--- src/rtl/multdiv_pkg.sv ---
// Shared types and constants for the iterative multiply/divide unit.
package multdiv_pkg;

  typedef enum logic [1:0] {
    IDLE = 2'd0,
    RUN  = 2'd1,
    FIX  = 2'd2,
    DONE = 2'd3
  } state_e;

  typedef enum logic [0:0] {
    OP_MULT = 1'b0,
    OP_DIV  = 1'b1
  } op_e;

  localparam int ITER  = 32;
  localparam int CNT_W = 5;

endpackage

--- src/rtl/multdiv_step.sv ---
// One add/subtract-and-shift iteration on the 64-bit accumulator, built on
// the shared 32-bit adder (shift-add multiply or restoring divide).
module multdiv_step
  import multdiv_pkg::*;
#(
  parameter int WIDTH = 32
) (
  input  logic [2*WIDTH-1:0] acc_i,
  input  logic [WIDTH-1:0]   operand_i,
  input  op_e                op_i,
  output logic [2*WIDTH-1:0] acc_o
);

  logic [WIDTH-1:0] hi;
  logic [WIDTH-1:0] lo;
  logic [WIDTH:0]   shifted;
  logic [WIDTH-1:0] add_a;
  logic [WIDTH-1:0] add_b;
  logic             add_cin;
  logic [WIDTH:0]   sum;
  logic             fits;

  assign hi      = acc_i[2*WIDTH-1:WIDTH];
  assign lo      = acc_i[WIDTH-1:0];
  assign shifted = {hi, lo[WIDTH-1]};
  assign sum     = {1'b0, add_a} + {1'b0, add_b} + {{WIDTH{1'b0}}, add_cin};

  // Divide subtracts as a + ~b + 1; the divisor fits when the 33-bit partial
  // remainder overflowed the adder width or the subtraction did not borrow.
  assign fits = shifted[WIDTH] | sum[WIDTH];

  always_comb begin
    add_a   = '0;
    add_b   = '0;
    add_cin = 1'b0;
    acc_o   = acc_i;
    if (op_i == OP_MULT) begin
      add_a = hi;
      add_b = lo[0] ? operand_i : '0;
      acc_o = {sum, lo[WIDTH-1:1]};
    end else begin
      add_a   = shifted[WIDTH-1:0];
      add_b   = ~operand_i;
      add_cin = 1'b1;
      acc_o   = fits ? {sum[WIDTH-1:0], lo[WIDTH-2:0], 1'b1}
                     : {shifted[WIDTH-1:0], lo[WIDTH-2:0], 1'b0};
    end
  end

endmodule

--- src/rtl/zero_det.sv ---
// ALU zero detector: high when the input word is all zeros.
module zero_det #(
  parameter int WIDTH = 32
) (
  input  logic [WIDTH-1:0] data,
  output logic             zero
);

  assign zero = ~|data;

endmodule

--- src/rtl/multdiv_ctrl.sv ---
// Iterative 32-bit signed multiply/divide sequencer with one-cycle ready pulse.
// Optional MULTDIV_EARLY_ZERO_EN: multiplies with a zero operand finish in 1 cycle.
module multdiv_ctrl
  import multdiv_pkg::*;
#(
  parameter int WIDTH = 32
) (
  input  logic             clock,
  input  logic             reset,
  input  logic [WIDTH-1:0] data_operandA,
  input  logic [WIDTH-1:0] data_operandB,
  input  logic             ctrl_MULT,
  input  logic             ctrl_DIV,
  output logic [WIDTH-1:0] data_result,
  output logic             data_exception,
  output logic             data_resultRDY
);

  localparam logic [CNT_W-1:0] LAST_CNT = CNT_W'(ITER - 1);

  state_e               state_q,   state_d;
  logic [CNT_W-1:0]     cnt_q,     cnt_d;
  op_e                  op_q,      op_d;
  logic                 sign_q,    sign_d;
  logic                 early_q,   early_d;
  logic [WIDTH-1:0]     operand_q, operand_d;
  logic [2*WIDTH-1:0]   acc_q,     acc_d;
  logic [WIDTH-1:0]     result_q,  result_d;
  logic                 exc_q,     exc_d;

  logic                 start;
  logic                 zero_b;
  logic                 early_mult;
  logic [WIDTH-1:0]     mag_a;
  logic [WIDTH-1:0]     mag_b;
  logic [2*WIDTH-1:0]   acc_next;
  logic [2*WIDTH-1:0]   prod_fixed;
  logic [WIDTH-1:0]     quo_fixed;

  function automatic logic [WIDTH-1:0] magnitude(input logic signed [WIDTH-1:0] v);
    return (v < 0) ? WIDTH'(-v) : WIDTH'(v);
  endfunction

  // Product fits in WIDTH signed bits only if the upper bits are pure sign extension.
  function automatic logic mult_overflow(input logic signed [2*WIDTH-1:0] p);
    return !((&p[2*WIDTH-1:WIDTH-1]) || !(|p[2*WIDTH-1:WIDTH-1]));
  endfunction

  zero_det #(.WIDTH(WIDTH)) u_zero_b (.data(data_operandB), .zero(zero_b));

`ifdef MULTDIV_EARLY_ZERO_EN
  logic zero_a;
  zero_det #(.WIDTH(WIDTH)) u_zero_a (.data(data_operandA), .zero(zero_a));
  assign early_mult = zero_a | zero_b;
`else
  assign early_mult = 1'b0;
`endif

  multdiv_step #(.WIDTH(WIDTH)) u_step (
    .acc_i     (acc_q),
    .operand_i (operand_q),
    .op_i      (op_q),
    .acc_o     (acc_next)
  );

  assign start = ctrl_MULT | ctrl_DIV;
  assign mag_a = magnitude(signed'(data_operandA));
  assign mag_b = magnitude(signed'(data_operandB));

  assign prod_fixed = sign_q ? (2*WIDTH)'(-signed'(acc_q)) : acc_q;
  assign quo_fixed  = sign_q ? WIDTH'(-signed'(acc_q[WIDTH-1:0])) : acc_q[WIDTH-1:0];

  always_comb begin
    state_d   = state_q;
    cnt_d     = cnt_q;
    op_d      = op_q;
    sign_d    = sign_q;
    early_d   = early_q;
    operand_d = operand_q;
    acc_d     = acc_q;
    result_d  = result_q;
    exc_d     = exc_q;

    case (state_q)
      IDLE: ;
      RUN: begin
        if (early_q) begin
          // Zero short-cut: only divide-by-zero raises the exception.
          state_d  = DONE;
          result_d = '0;
          exc_d    = (op_q == OP_DIV);
        end else begin
          acc_d = acc_next;
          cnt_d = cnt_q + 1'b1;
          if (cnt_q == LAST_CNT) state_d = FIX;
        end
      end
      FIX: begin
        state_d = DONE;
        if (op_q == OP_MULT) begin
          result_d = prod_fixed[WIDTH-1:0];
          exc_d    = mult_overflow(signed'(prod_fixed));
        end else begin
          result_d = quo_fixed;
          exc_d    = 1'b0;
        end
      end
      DONE:    state_d = IDLE;
      default: state_d = IDLE;
    endcase

    // A start in any state launches a fresh op; an aborted op never reaches DONE.
    if (start) begin
      state_d = RUN;
      cnt_d   = '0;
      sign_d  = data_operandA[WIDTH-1] ^ data_operandB[WIDTH-1];
      if (ctrl_MULT) begin
        op_d      = OP_MULT;
        operand_d = mag_a;
        acc_d     = {{WIDTH{1'b0}}, mag_b};
        early_d   = early_mult;
      end else begin
        op_d      = OP_DIV;
        operand_d = mag_b;
        acc_d     = {{WIDTH{1'b0}}, mag_a};
        early_d   = zero_b;
      end
    end
  end

  always_ff @(posedge clock) begin
    if (reset) begin
      state_q   <= IDLE;
      cnt_q     <= '0;
      op_q      <= OP_MULT;
      sign_q    <= 1'b0;
      early_q   <= 1'b0;
      operand_q <= '0;
      acc_q     <= '0;
      result_q  <= '0;
      exc_q     <= 1'b0;
    end else begin
      state_q   <= state_d;
      cnt_q     <= cnt_d;
      op_q      <= op_d;
      sign_q    <= sign_d;
      early_q   <= early_d;
      operand_q <= operand_d;
      acc_q     <= acc_d;
      result_q  <= result_d;
      exc_q     <= exc_d;
    end
  end

  assign data_result    = result_q;
  assign data_exception = exc_q;
  assign data_resultRDY = (state_q == DONE);

endmodule

--- config.mk ---
export PLATFORM = ihp-sg13g2
export DESIGN_NAME = multdiv_ctrl
export DESIGN_NICKNAME = d
export VERILOG_FILES = /design/src/rtl/multdiv_pkg.sv /design/src/rtl/multdiv_step.sv /design/src/rtl/zero_det.sv /design/src/rtl/multdiv_ctrl.sv
export SDC_FILE = /design/constraint.sdc
export NUM_CORES = 1
export LEC_CHECK = 0
export ABC_AREA = 1
export BUFFER_PORTS_ARGS = -buffer_cell sg13g2_buf_2
export CAP_MARGIN = 20
export CORE_MARGIN = 22
export CORE_UTILIZATION = 62
export CTS_CLUSTER_DIAMETER = 40
export DETAILED_ROUTE_END_ITERATION = 10
export GPL_TIMING_DRIVEN = 0
export PLACE_DENSITY = 0.89
export SLEW_MARGIN = 20
export SYNTH_ARGS = -nofsm -noshare
export SYNTH_HDL_FRONTEND = slang
export SYNTH_SLANG_ARGS = --single-unit
--- constraint.sdc ---
create_clock -name clock -period 4.8 [get_ports clock]
set_input_delay 0.72 -clock clock [delete_from_list [all_inputs] [get_ports clock]]
set_output_delay 0.72 -clock clock [all_outputs]
set_load 0.05 [all_outputs]
==> metrics, run 1 <==
clock latency on the worst-skew pair roughly 0.38 ns; clock root cell buf_8; worst hold path depth 2; worst vdd ir around 3.3 mV; vias in the first global route around 14k; total grt overflow 0; First-pass DRT Iterations 5; status finished, violations left; initial antenna violation count 0; Initial Utilization a little over three fifths; Finish-stage setup viols 0; fmax around 0.23 GHz; final worst-path cycle share 91.5%; Pwr Total 0.00365 W; CTS tree built; Core Area between 30000 and 40000 um^2; clk sinks approximately 140; Core Rows just under 50; unrepaired setup endpoints after global routing no; Post-Synthesis Cells between 1.5k and 2k; register area just under 7000 um^2; Compound-Gate Fraction of Synth Area 18.7%; R2R Path End acc_q[47]; FILL cells ~1.6k; crit end category flop; top_reg_cell synth dfrbpq_1; synthesized area 22100 um^2; first-iteration detailed-routing DRC count 1581; largest family of logic cells by synthesized area simple AND/OR/NAND/NOR gates; Synth Register Bits approximately 140; GRT Metal2 Usage between 30% and 40%; multi-input logic area roughly 13000 um^2; PD cells 139 nW/um^2; failing checks fanout limit; CP startpoint op_q; Setup WS pre-CTS between 0.2 and 0.3 ns; first-pass GRT wire length about 97000 um; required time worst endpoint a little over 5 ns; HP Class reg2reg; detailed-route DRC error count 0; Simple-Gate Fraction of Synth Area 33.6%; Nets around 2.4k; H-tree levels 5; Crit path arrival time 4.63 ns; TNS Setup 0 ns; die extent in y approximately 230 um; clk_skew approximately 0.017 ns; Yosys warnings 1; share of cells above drive strength 1 under 10%; XOR/XNOR Fraction of Synth Area 7.68%; Max-Slew Margin vs Limit 87.2%; num ports between 100 and 150; Crit Path Class reg2reg; Port Buffer Count ~100; Critical Path Sink acc_q[47]; Max-cap violations 0; mux cell area share after synthesis 0%; Metal4 usage in global routing ~2.7%; CTS Buf Count 49; GRT Total Usage 15.6%; Seq/Total Area, Yosys slightly above 30%; max-fanout violation count 1; width of the die roughly 230 um; via count 14.9k; Crit path largest cell delay about 0.20 ns; WL/cell approximately 28 um; Tmin final ~4.4 ns; placed insts 2258; flop-to-flop setup slack just over 0.4 ns; worst-case reg-to-reg path depth 34; worst hold slack slightly above 0.3 ns; area delta synth->final 19.0%; post-route ant nets 0; mean post-synth cell area ~12 um^2; worst-path fanout max 8; Final Max Tran Viols 0; ant diodes 0; post-route setup slack 0.408 ns; Final Non-Filler Cells 2320; routability cong. approximately 0.58; Leak slightly below 700 nW; clk buf depth 3; Setup crit start kind flop; Vias per Instance 6.44; CP dominant cell by count buf_1; clk slew on worst S/H paths 0.03 ns; largest net degree at the start of global routing 17; n_taps 0; Fin. Hold Viols 0; final WL roughly 65000 um; Slowest cell on crit path buf_1; Metal3 Use GR between 20% and 30%; DP HPWL 51900 um; Slew @ Worst Pin 0.321 ns; Synth cell types 29; Top Usage Layer GRT Metal2; R2R Path Start op_q; die area 54200 um^2
==> cells in the final DEF, fill, tap and decap left out <==
master	netlist	routed
a21oi_1	205	205
a21oi_2	2	2
a221oi_1	43	43
a22oi_1	49	49
and2_1	4	4
buf_1	144	241
buf_16	0	16
buf_2	0	102
buf_4	3	4
buf_8	1	34
dfrbpq_1	139	139
inv_1	169	180
inv_2	1	1
nand2_1	428	428
nand2_2	6	6
nand2b_1	65	65
nand2b_2	1	1
nand3_1	96	96
nand3b_1	22	22
nand4_1	10	10
nor2_1	223	223
nor2_2	9	9
nor2b_1	18	18
nor3_1	21	21
nor3_2	7	7
nor4_1	1	1
o21ai_1	119	119
or2_1	18	18
tiehi	1	139
xnor2_1	78	78
xor2_1	39	39
==> area by class of cell <==
cell class / instances / share of cell area [%]
buffer: 148 / 4.23
clock buffer: 49 / 5.71
clock inverter: 11 / 0.227
inverter: 170 / 3.52
multi-input combinational: 1464 / 50.4
sequential: 139 / 25.9
tie: 139 / 3.83
timing repair buffer: 200 / 6.25
==> flip-flops by register name (all words and copies together), names as in the netlist <==
signal	cells
acc_q	64
cnt_q	5
data_exception	1
data_result	32
early_q	1
op_q	1
operand_q	32
sign_q	1
state_q	2
==> per-layer routing <==
| metal | wire, um | part of all wire, % | up-vias |
|---|---|---|---|
| Metal1 | - | - | 7016 |
| Metal2 | 27300 | 42 | 6590 |
| Metal3 | 27300 | 42 | 1215 |
| Metal4 | 8750 | 14 | 126 |
| Metal5 | 1400 | 2.2 | - |
==> stage by stage <==
step | utilization, % | area (um^2)
3_5_place_dp | 70.8 | 24700
6_report | 75.3 | 26300
3_3_place_gp | 68.7 | 24000
4_1_cts | 75.2 | 26300
5_1_grt | 75.3 | 26300
2_1_floorplan | - | 23100
==> how the worst min path moves through the flow <==
stage                          from         endpoint  slack [ns]
global placement    data_result[17]  data_result[17]        0.29
CTS                 data_result[15]  data_result[15]        0.30
finish              data_result[13]  data_result[13]        0.30
floorplan                  cnt_q[2]         cnt_q[2]        0.29
global route        data_result[12]  data_result[12]        0.32
detailed placement  data_result[15]  data_result[15]        0.29
==> kinds of logic after synthesis <==
family | after synthesis
and+or+nand+nor | 929
DFF | 139
other | 1
xor gates and xnor gates | 117
AOI/OAI and AO/OA | 418
buffers and inverters | 318
==> timing repair <==
item                       4_1_cts  5_1_grt
setup endpoints to repair        0       24
resized for setup                0        4
hold buffers                     0        0
setup buffers                    0        2
==> power by group <==
part | internal [W] | switching, W
Combinational | 0.000182 | 0.000353
Clock | 0.000995 | 0.000467
Sequential | 0.00163 | 0.0000244
==> critical path, delay by kind of cell, from the launching register on <==
family / cells / cell delay [ns]
buf+inv: 19 / 2.92
simple gates: 13 / 0.99
compound gates: 2 / 0.19
flops: 1 / 0.16
==> synth_stat cells (2+ instances only) <==
cell type,number,area (um^2)
nor2b_1,18,163
nand3b_1,22,279
buf_1,144,1050
o21ai_1,119,1080
buf_4,3,43.5
dfrbpq_1,139,6810
xor2_1,39,566
inv_1,169,920
nor2_2,9,98.0
nand3_1,96,871
a21oi_1,205,1860
nor3_1,21,191
nor3_2,7,114
nor2_1,223,1620
a21oi_2,2,29.0
or2_1,18,163
a221oi_1,43,624
nand2b_1,65,590
xnor2_1,78,1130
nand4_1,10,109
and2_1,4,36.3
a22oi_1,49,532
nand2_2,6,65.3
nand2_1,428,3110
Power figures use the tool's default switching activity.
==> run 2, diff against run 1 <==
- CTS_BUF_LIST: not set -> sg13g2_buf_16
- clock period: 4.8 -> 4.1 ns (I/O delays scaled with it)
==> run 2 against run 1 <==
  * The run ends with fanout limit, setup timing unresolved
  * Hold slack about the same
  * Die area unchanged
  * First-iteration DRC count increased by 35%
  * Maximum frequency increased by 5.4%
  * Clock power increased by 65%
  * Register-to-register slack got worse by 0.47 ns
  * Global-route usage increased by 0.62 points
  * Critical path depth decreased by 2
  * Sequential share of layout area decreased by 1.4 points
==> metrics, run 2 (synthesis gave the netlist of run 1 again) <==
Critical Path Sink data_exception; CP dominant cell by count nor2_2; GRT Total Usage 16.2%; Slowest cell on crit path nand4_1; status finished, violations left; Vias per Instance between 6 and 7; cell area after layout around 28000 um^2; first-pass GRT wire length roughly 100000 um; width of the die ~230 um; worst-case reg-to-reg path depth 32; worst hold slack slightly above 0.3 ns; Pwr Total 0.00505 W; R2R Path Start acc_q[1]; Crit Path Class reg2reg; fmax 0.240 GHz; num ports 102; H-tree levels 5; Max-cap violations 0; Max-Slew Margin vs Limit 86.1%; HP Start data_result[23]; Initial Utilization a little over three fifths; Slew @ Worst Pin around 0.35 ns; clk buf depth 3; ant diodes 0; Core Area about 35000 um^2; most frequent cells in the layout 424 x nand2_1, 316 x buf_1, 205 x a21oi_1, 202 x nor2_1, 178 x inv_1; Final Max Tran Viols 0; crit end category flop; clk_skew approximately 0.0086 ns; Setup crit start kind flop; max-fanout violation count 1; detailed-route DRC error count 0; Nets roughly 2.5k; DP Area about 25000 um^2; Finish-stage setup viols 1; area delta synth->final 26.0%; Tmin final about 4.2 ns; routability cong. just under 0.6; R2R Path End data_exception; via count between 15k and 20k; unrepaired setup endpoints after global routing yes; clk slew on worst S/H paths approximately 0.020 ns; final WL between 70000 and 80000 um; most common cell after layout, fill and taps aside nand2_1; max reg flops 64; Core Rows just under 50; Crit path arrival time 4.33 ns; worst vdd ir 4.73 mV; vias in the first global route approximately 14k; CP startpoint acc_q[1]; Biggest register acc_q; flop-to-flop setup slack -0.07 ns; n_taps 0; post-route ant nets 0; first-iteration detailed-routing DRC count between 2k and 2.5k; post-route setup slack -0.0652 ns; initial antenna violation count 0; largest net degree at the start of global routing 17; failing checks fanout limit, setup timing; die area approximately 54000 um^2; Port Buffer Count 98; die extent in y 233 um; clk sinks between 100 and 150; Crit path largest cell delay roughly 0.23 ns; PD cells 181 nW/um^2; DP HPWL between 50000 and 60000 um; CTS Buf Count 49; WL/cell around 30 um; clock root cell buf_16; share of cells above drive strength 1 9.51%; Leak approximately 650 nW; HP Class reg2reg; total grt overflow 0; clock latency on the worst-skew pair between 0.2 and 0.3 ns; Fin. Hold Viols 0; First-pass DRT Iterations 5; final worst-path cycle share 102%; CTS tree built; worst-path fanout max 5; required time worst endpoint around 4.3 ns
==> run 2: cell types whose count changed in the layout (fill, tap and decap cells not counted), sizes merged <==
cell / delta
buf: +87
==> run 2: layer usage <==
metal	global-route usage [%]	routed length (um)	vias to the layer above	share of wire, %
Metal5	0.580	1680	-	2.3
Metal2	38.2	29100	7104	40
Metal1	-	-	7184	-
Metal4	3.27	12900	187	18
Metal3	24.6	28800	1782	40
==> run 2: cell type report <==
class	count	area, um^2
timing repair buffer	290	2340
fill	1390	7080
multi-input combinational	1464	13400
clock buffer	49	2220
buffer	145	1100
tie	139	1010
sequential	139	6810
inverter	170	931
clock inverter	11	59.9
==> run 2: timing repair <==
item / CTS / global route
hold buffers: 0 / 0
resized for setup: 10 / 45
endpoints found under the setup margin: 35 / 46
pin swaps: 1 / 33
setup buffers: 5 / 88
==> run 2: power breakdown <==
part | internal (W) | total (W) | switching [W]
clock | 0.00174 | 0.00241 | 0.000672
sequential | 0.00191 | 0.00194 | 0.0000312
combinational | 0.000243 | 0.000702 | 0.000459
total | 0.00389 | 0.00505 | 0.00116
==> run 2: worst min-delay path by stage <==
stage | slack [ns] | end | depth (start not counted)
6_report | 0.30 | data_result[23] | 2
2_1_floorplan | 0.29 | cnt_q[2] | 2
5_1_grt | 0.32 | data_result[18] | 2
3_3_place_gp | 0.29 | data_result[17] | 2
4_1_cts | 0.30 | data_result[25] | 2
3_5_place_dp | 0.29 | data_result[15] | 2
==> run 2: metrics by stage <==
step	setup WS, ns	std cells	utilization [%]	TNS [ns]
3_5_place_dp	-0.384	2258	70.8	-8.99
6_report	-0.0652	2407	79.7	-0.0652
5_1_grt	-0.242	2407	79.7	-1.99
3_3_place_gp	-0.0963	2158	68.7	-0.236
4_1_cts	0.0111	2322	77.5	0
2_1_floorplan	0.593	2060	-	0
==> run 2: worst max-delay path: cells and delay by family (launching register included) <==
| family | cells | cell delay, ns |
|---|---|---|
| DFF | 1 | 0.18 |
| buffers and inverters | 5 | 0.51 |
| AOI/OAI and AO/OA | 2 | 0.19 |
| and+or+nand+nor | 24 | 3.01 |
| xor gates and xnor gates | 1 | 0.15 |
==> run 3, diff against run 2 <==
- CORE_MARGIN: 22 -> 20
==> run 3 against run 2 <==
  * The flow still finishes with violations (fanout limit, setup timing)
  * Count of clock-buffer cells in the layout stayed put
  * Clock skew is 0.00064 ns higher
  * Setup slack worse by 0.027 ns
  * First-iteration DRC count is 3.1% lower
  * Utilization is 0.073 points higher
  * Routed wire length is 0.19% lower
  * Critical path depth is 17 higher
  * Combinational power hardly changed
  * Sequential power hardly changed
  * Hold slack worse by 0.00091 ns
  * Cell count hardly changed
  * Sequential cell count stayed put
  * Critical path type unchanged
==> metrics, run 3 (synthesis gave the netlist of run 1 again) <==
clock root cell buf_16; worst-path fanout max 5; Initial Utilization 63.3%; Final Util roughly 80%; clk buf depth 3; clock latency on the worst-skew pair ~0.29 ns; vias in the first global route between 10k and 15k; PD cells between 150 and 200 nW/um^2; Crit Path Class reg2reg; Worst Path Buf+Inv 42; worst vdd ir 5.09 mV; register area around 6800 um^2; post-route setup slack -0.0920 ns; failing checks fanout limit, setup timing; status finished, violations left; Tmin final ~4.2 ns; WL/cell between 30 and 40 um; CTS Buf Count ~50; First-pass DRT Iterations 7; Crit path arrival time roughly 4.4 ns; GRT Total Usage between 10% and 20%; required time worst endpoint roughly 4.3 ns; Crit path largest cell delay between 0.15 and 0.2 ns; max-fanout violation count 1; width of the die ~230 um; num ports around 100; flop-to-flop setup slack -0.09 ns; first-pass GRT wire length 98900 um; clk_skew roughly 0.0092 ns; Core Rows slightly below 50; Fin. Hold Viols 0; Max-Slew Margin vs Limit between 80% and 90%; clk slew on worst S/H paths about 0.020 ns; initial antenna violation count 0; n_taps 0; Setup crit start kind flop; FILL cells 1331; placed insts 2258; Top delay family on crit path buffers and inverters; Slew @ Worst Pin approximately 0.33 ns; first-iteration detailed-routing DRC count 2065; final worst-path cycle share 102%; area delta synth->final 26.1%; DP HPWL 50700 um; cell area after layout around 28000 um^2; multi-input logic area ~13000 um^2; total grt overflow 0; post-route ant nets 0; unrepaired setup endpoints after global routing yes; final WL between 70000 and 80000 um; CP dominant cell by count buf_1; Final Non-Filler Cells around 2.4k; largest net degree at the start of global routing 17; H-tree levels 5; Setup WS pre-CTS -0.358 ns; Vias per Instance between 6 and 7; most frequent cells in the layout 424 x nand2_1, 306 x buf_1, 205 x a21oi_1, 201 x nor2_1, 180 x inv_1; Max-cap violations 0; routability cong. 0.585; Pwr Total between 0.005 and 0.006 W; via count approximately 16k; fmax 0.239 GHz; crit end category flop; Port Buffer Count 98; max reg flops between 60 and 70; Biggest register acc_q; clk sinks roughly 140; Core Area 34900 um^2; Final Max Tran Viols 0; ant diodes 0; most common cell after layout, fill and taps aside nand2_1; Leak approximately 660 nW; Finish-stage setup viols 2; Slowest cell on crit path dfrbpq_1; HP Class reg2reg; die area 52400 um^2; Nets ~2.5k; CTS tree built; die extent in y 229 um; DP Area 24700 um^2; detailed-route DRC error count 0; share of cells above drive strength 1 approximately a tenth
[run 3: cell count changes in the layout (fill, tap and decap cells not counted), moves of 2 or more]
cell | before | now
inv_1 | 178 | 180
buf_1 | 316 | 306
buf_2 | 110 | 115
inv_2 | 3 | 1
buf_4 | 8 | 12
[run 3: final cells by class]
class | count | share of cell area, %
Clock buffer | 49 | 7.97
Tie cell | 139 | 3.62
Clock inverter | 11 | 0.215
Sequential cell | 139 | 24.4
Timing Repair Buffer | 287 | 8.42
Multi-Input combinational cell | 1464 | 48.0
Inverter | 170 | 3.33
Buffer | 147 | 4.00
[run 3: through the flow]
| stage | setup TNS, ns | hold slack, ns |
|---|---|---|
| global route | -2.04 | 0.313 |
| detailed placement | -8.32 | 0.292 |
| finish | -0.141 | 0.302 |
| global placement | -0.266 | 0.294 |
| CTS | 0 | 0.302 |
| floorplan | 0 | 0.285 |
[run 3: timing repair]
item	in CTS	in global routing
gates resized for setup	11	50
hold buffers	0	0
setup buffers	8	81
pin swaps	4	32
endpoints found under the setup margin	38	46
[run 3: final timing paths]
path         depth (start not counted)              end            start
max                                 49   data_result[6]         acc_q[0]
max reg2reg                         49   data_result[6]         acc_q[0]
min                                  2  data_result[26]  data_result[26]
min reg2reg                          2  data_result[26]  data_result[26]
[run 3: power by group]
| part | internal (W) | switching [W] |
|---|---|---|
| registers | 0.00191 | 0.0000311 |
| logic | 0.000241 | 0.000459 |
| clock network | 0.00174 | 0.000671 |
| total | 0.00389 | 0.00116 |
[run 3: per-layer routing]
metal	vias up	track usage, %	wire length (um)
Metal3	1795	25.4	29600
Metal1	7182	-	-
Metal2	7174	38.1	29100
Metal5	-	0.555	1230
Metal4	159	3.45	12400
[run 3: worst min-delay path: cells and delay by family, from the launching register on]
kind | cells | cell delay [ns]
flip-flops | 1 | 0.17
AO/OA/AOI/OAI | 1 | 0.05
AND/OR/NAND/NOR | 1 | 0.04
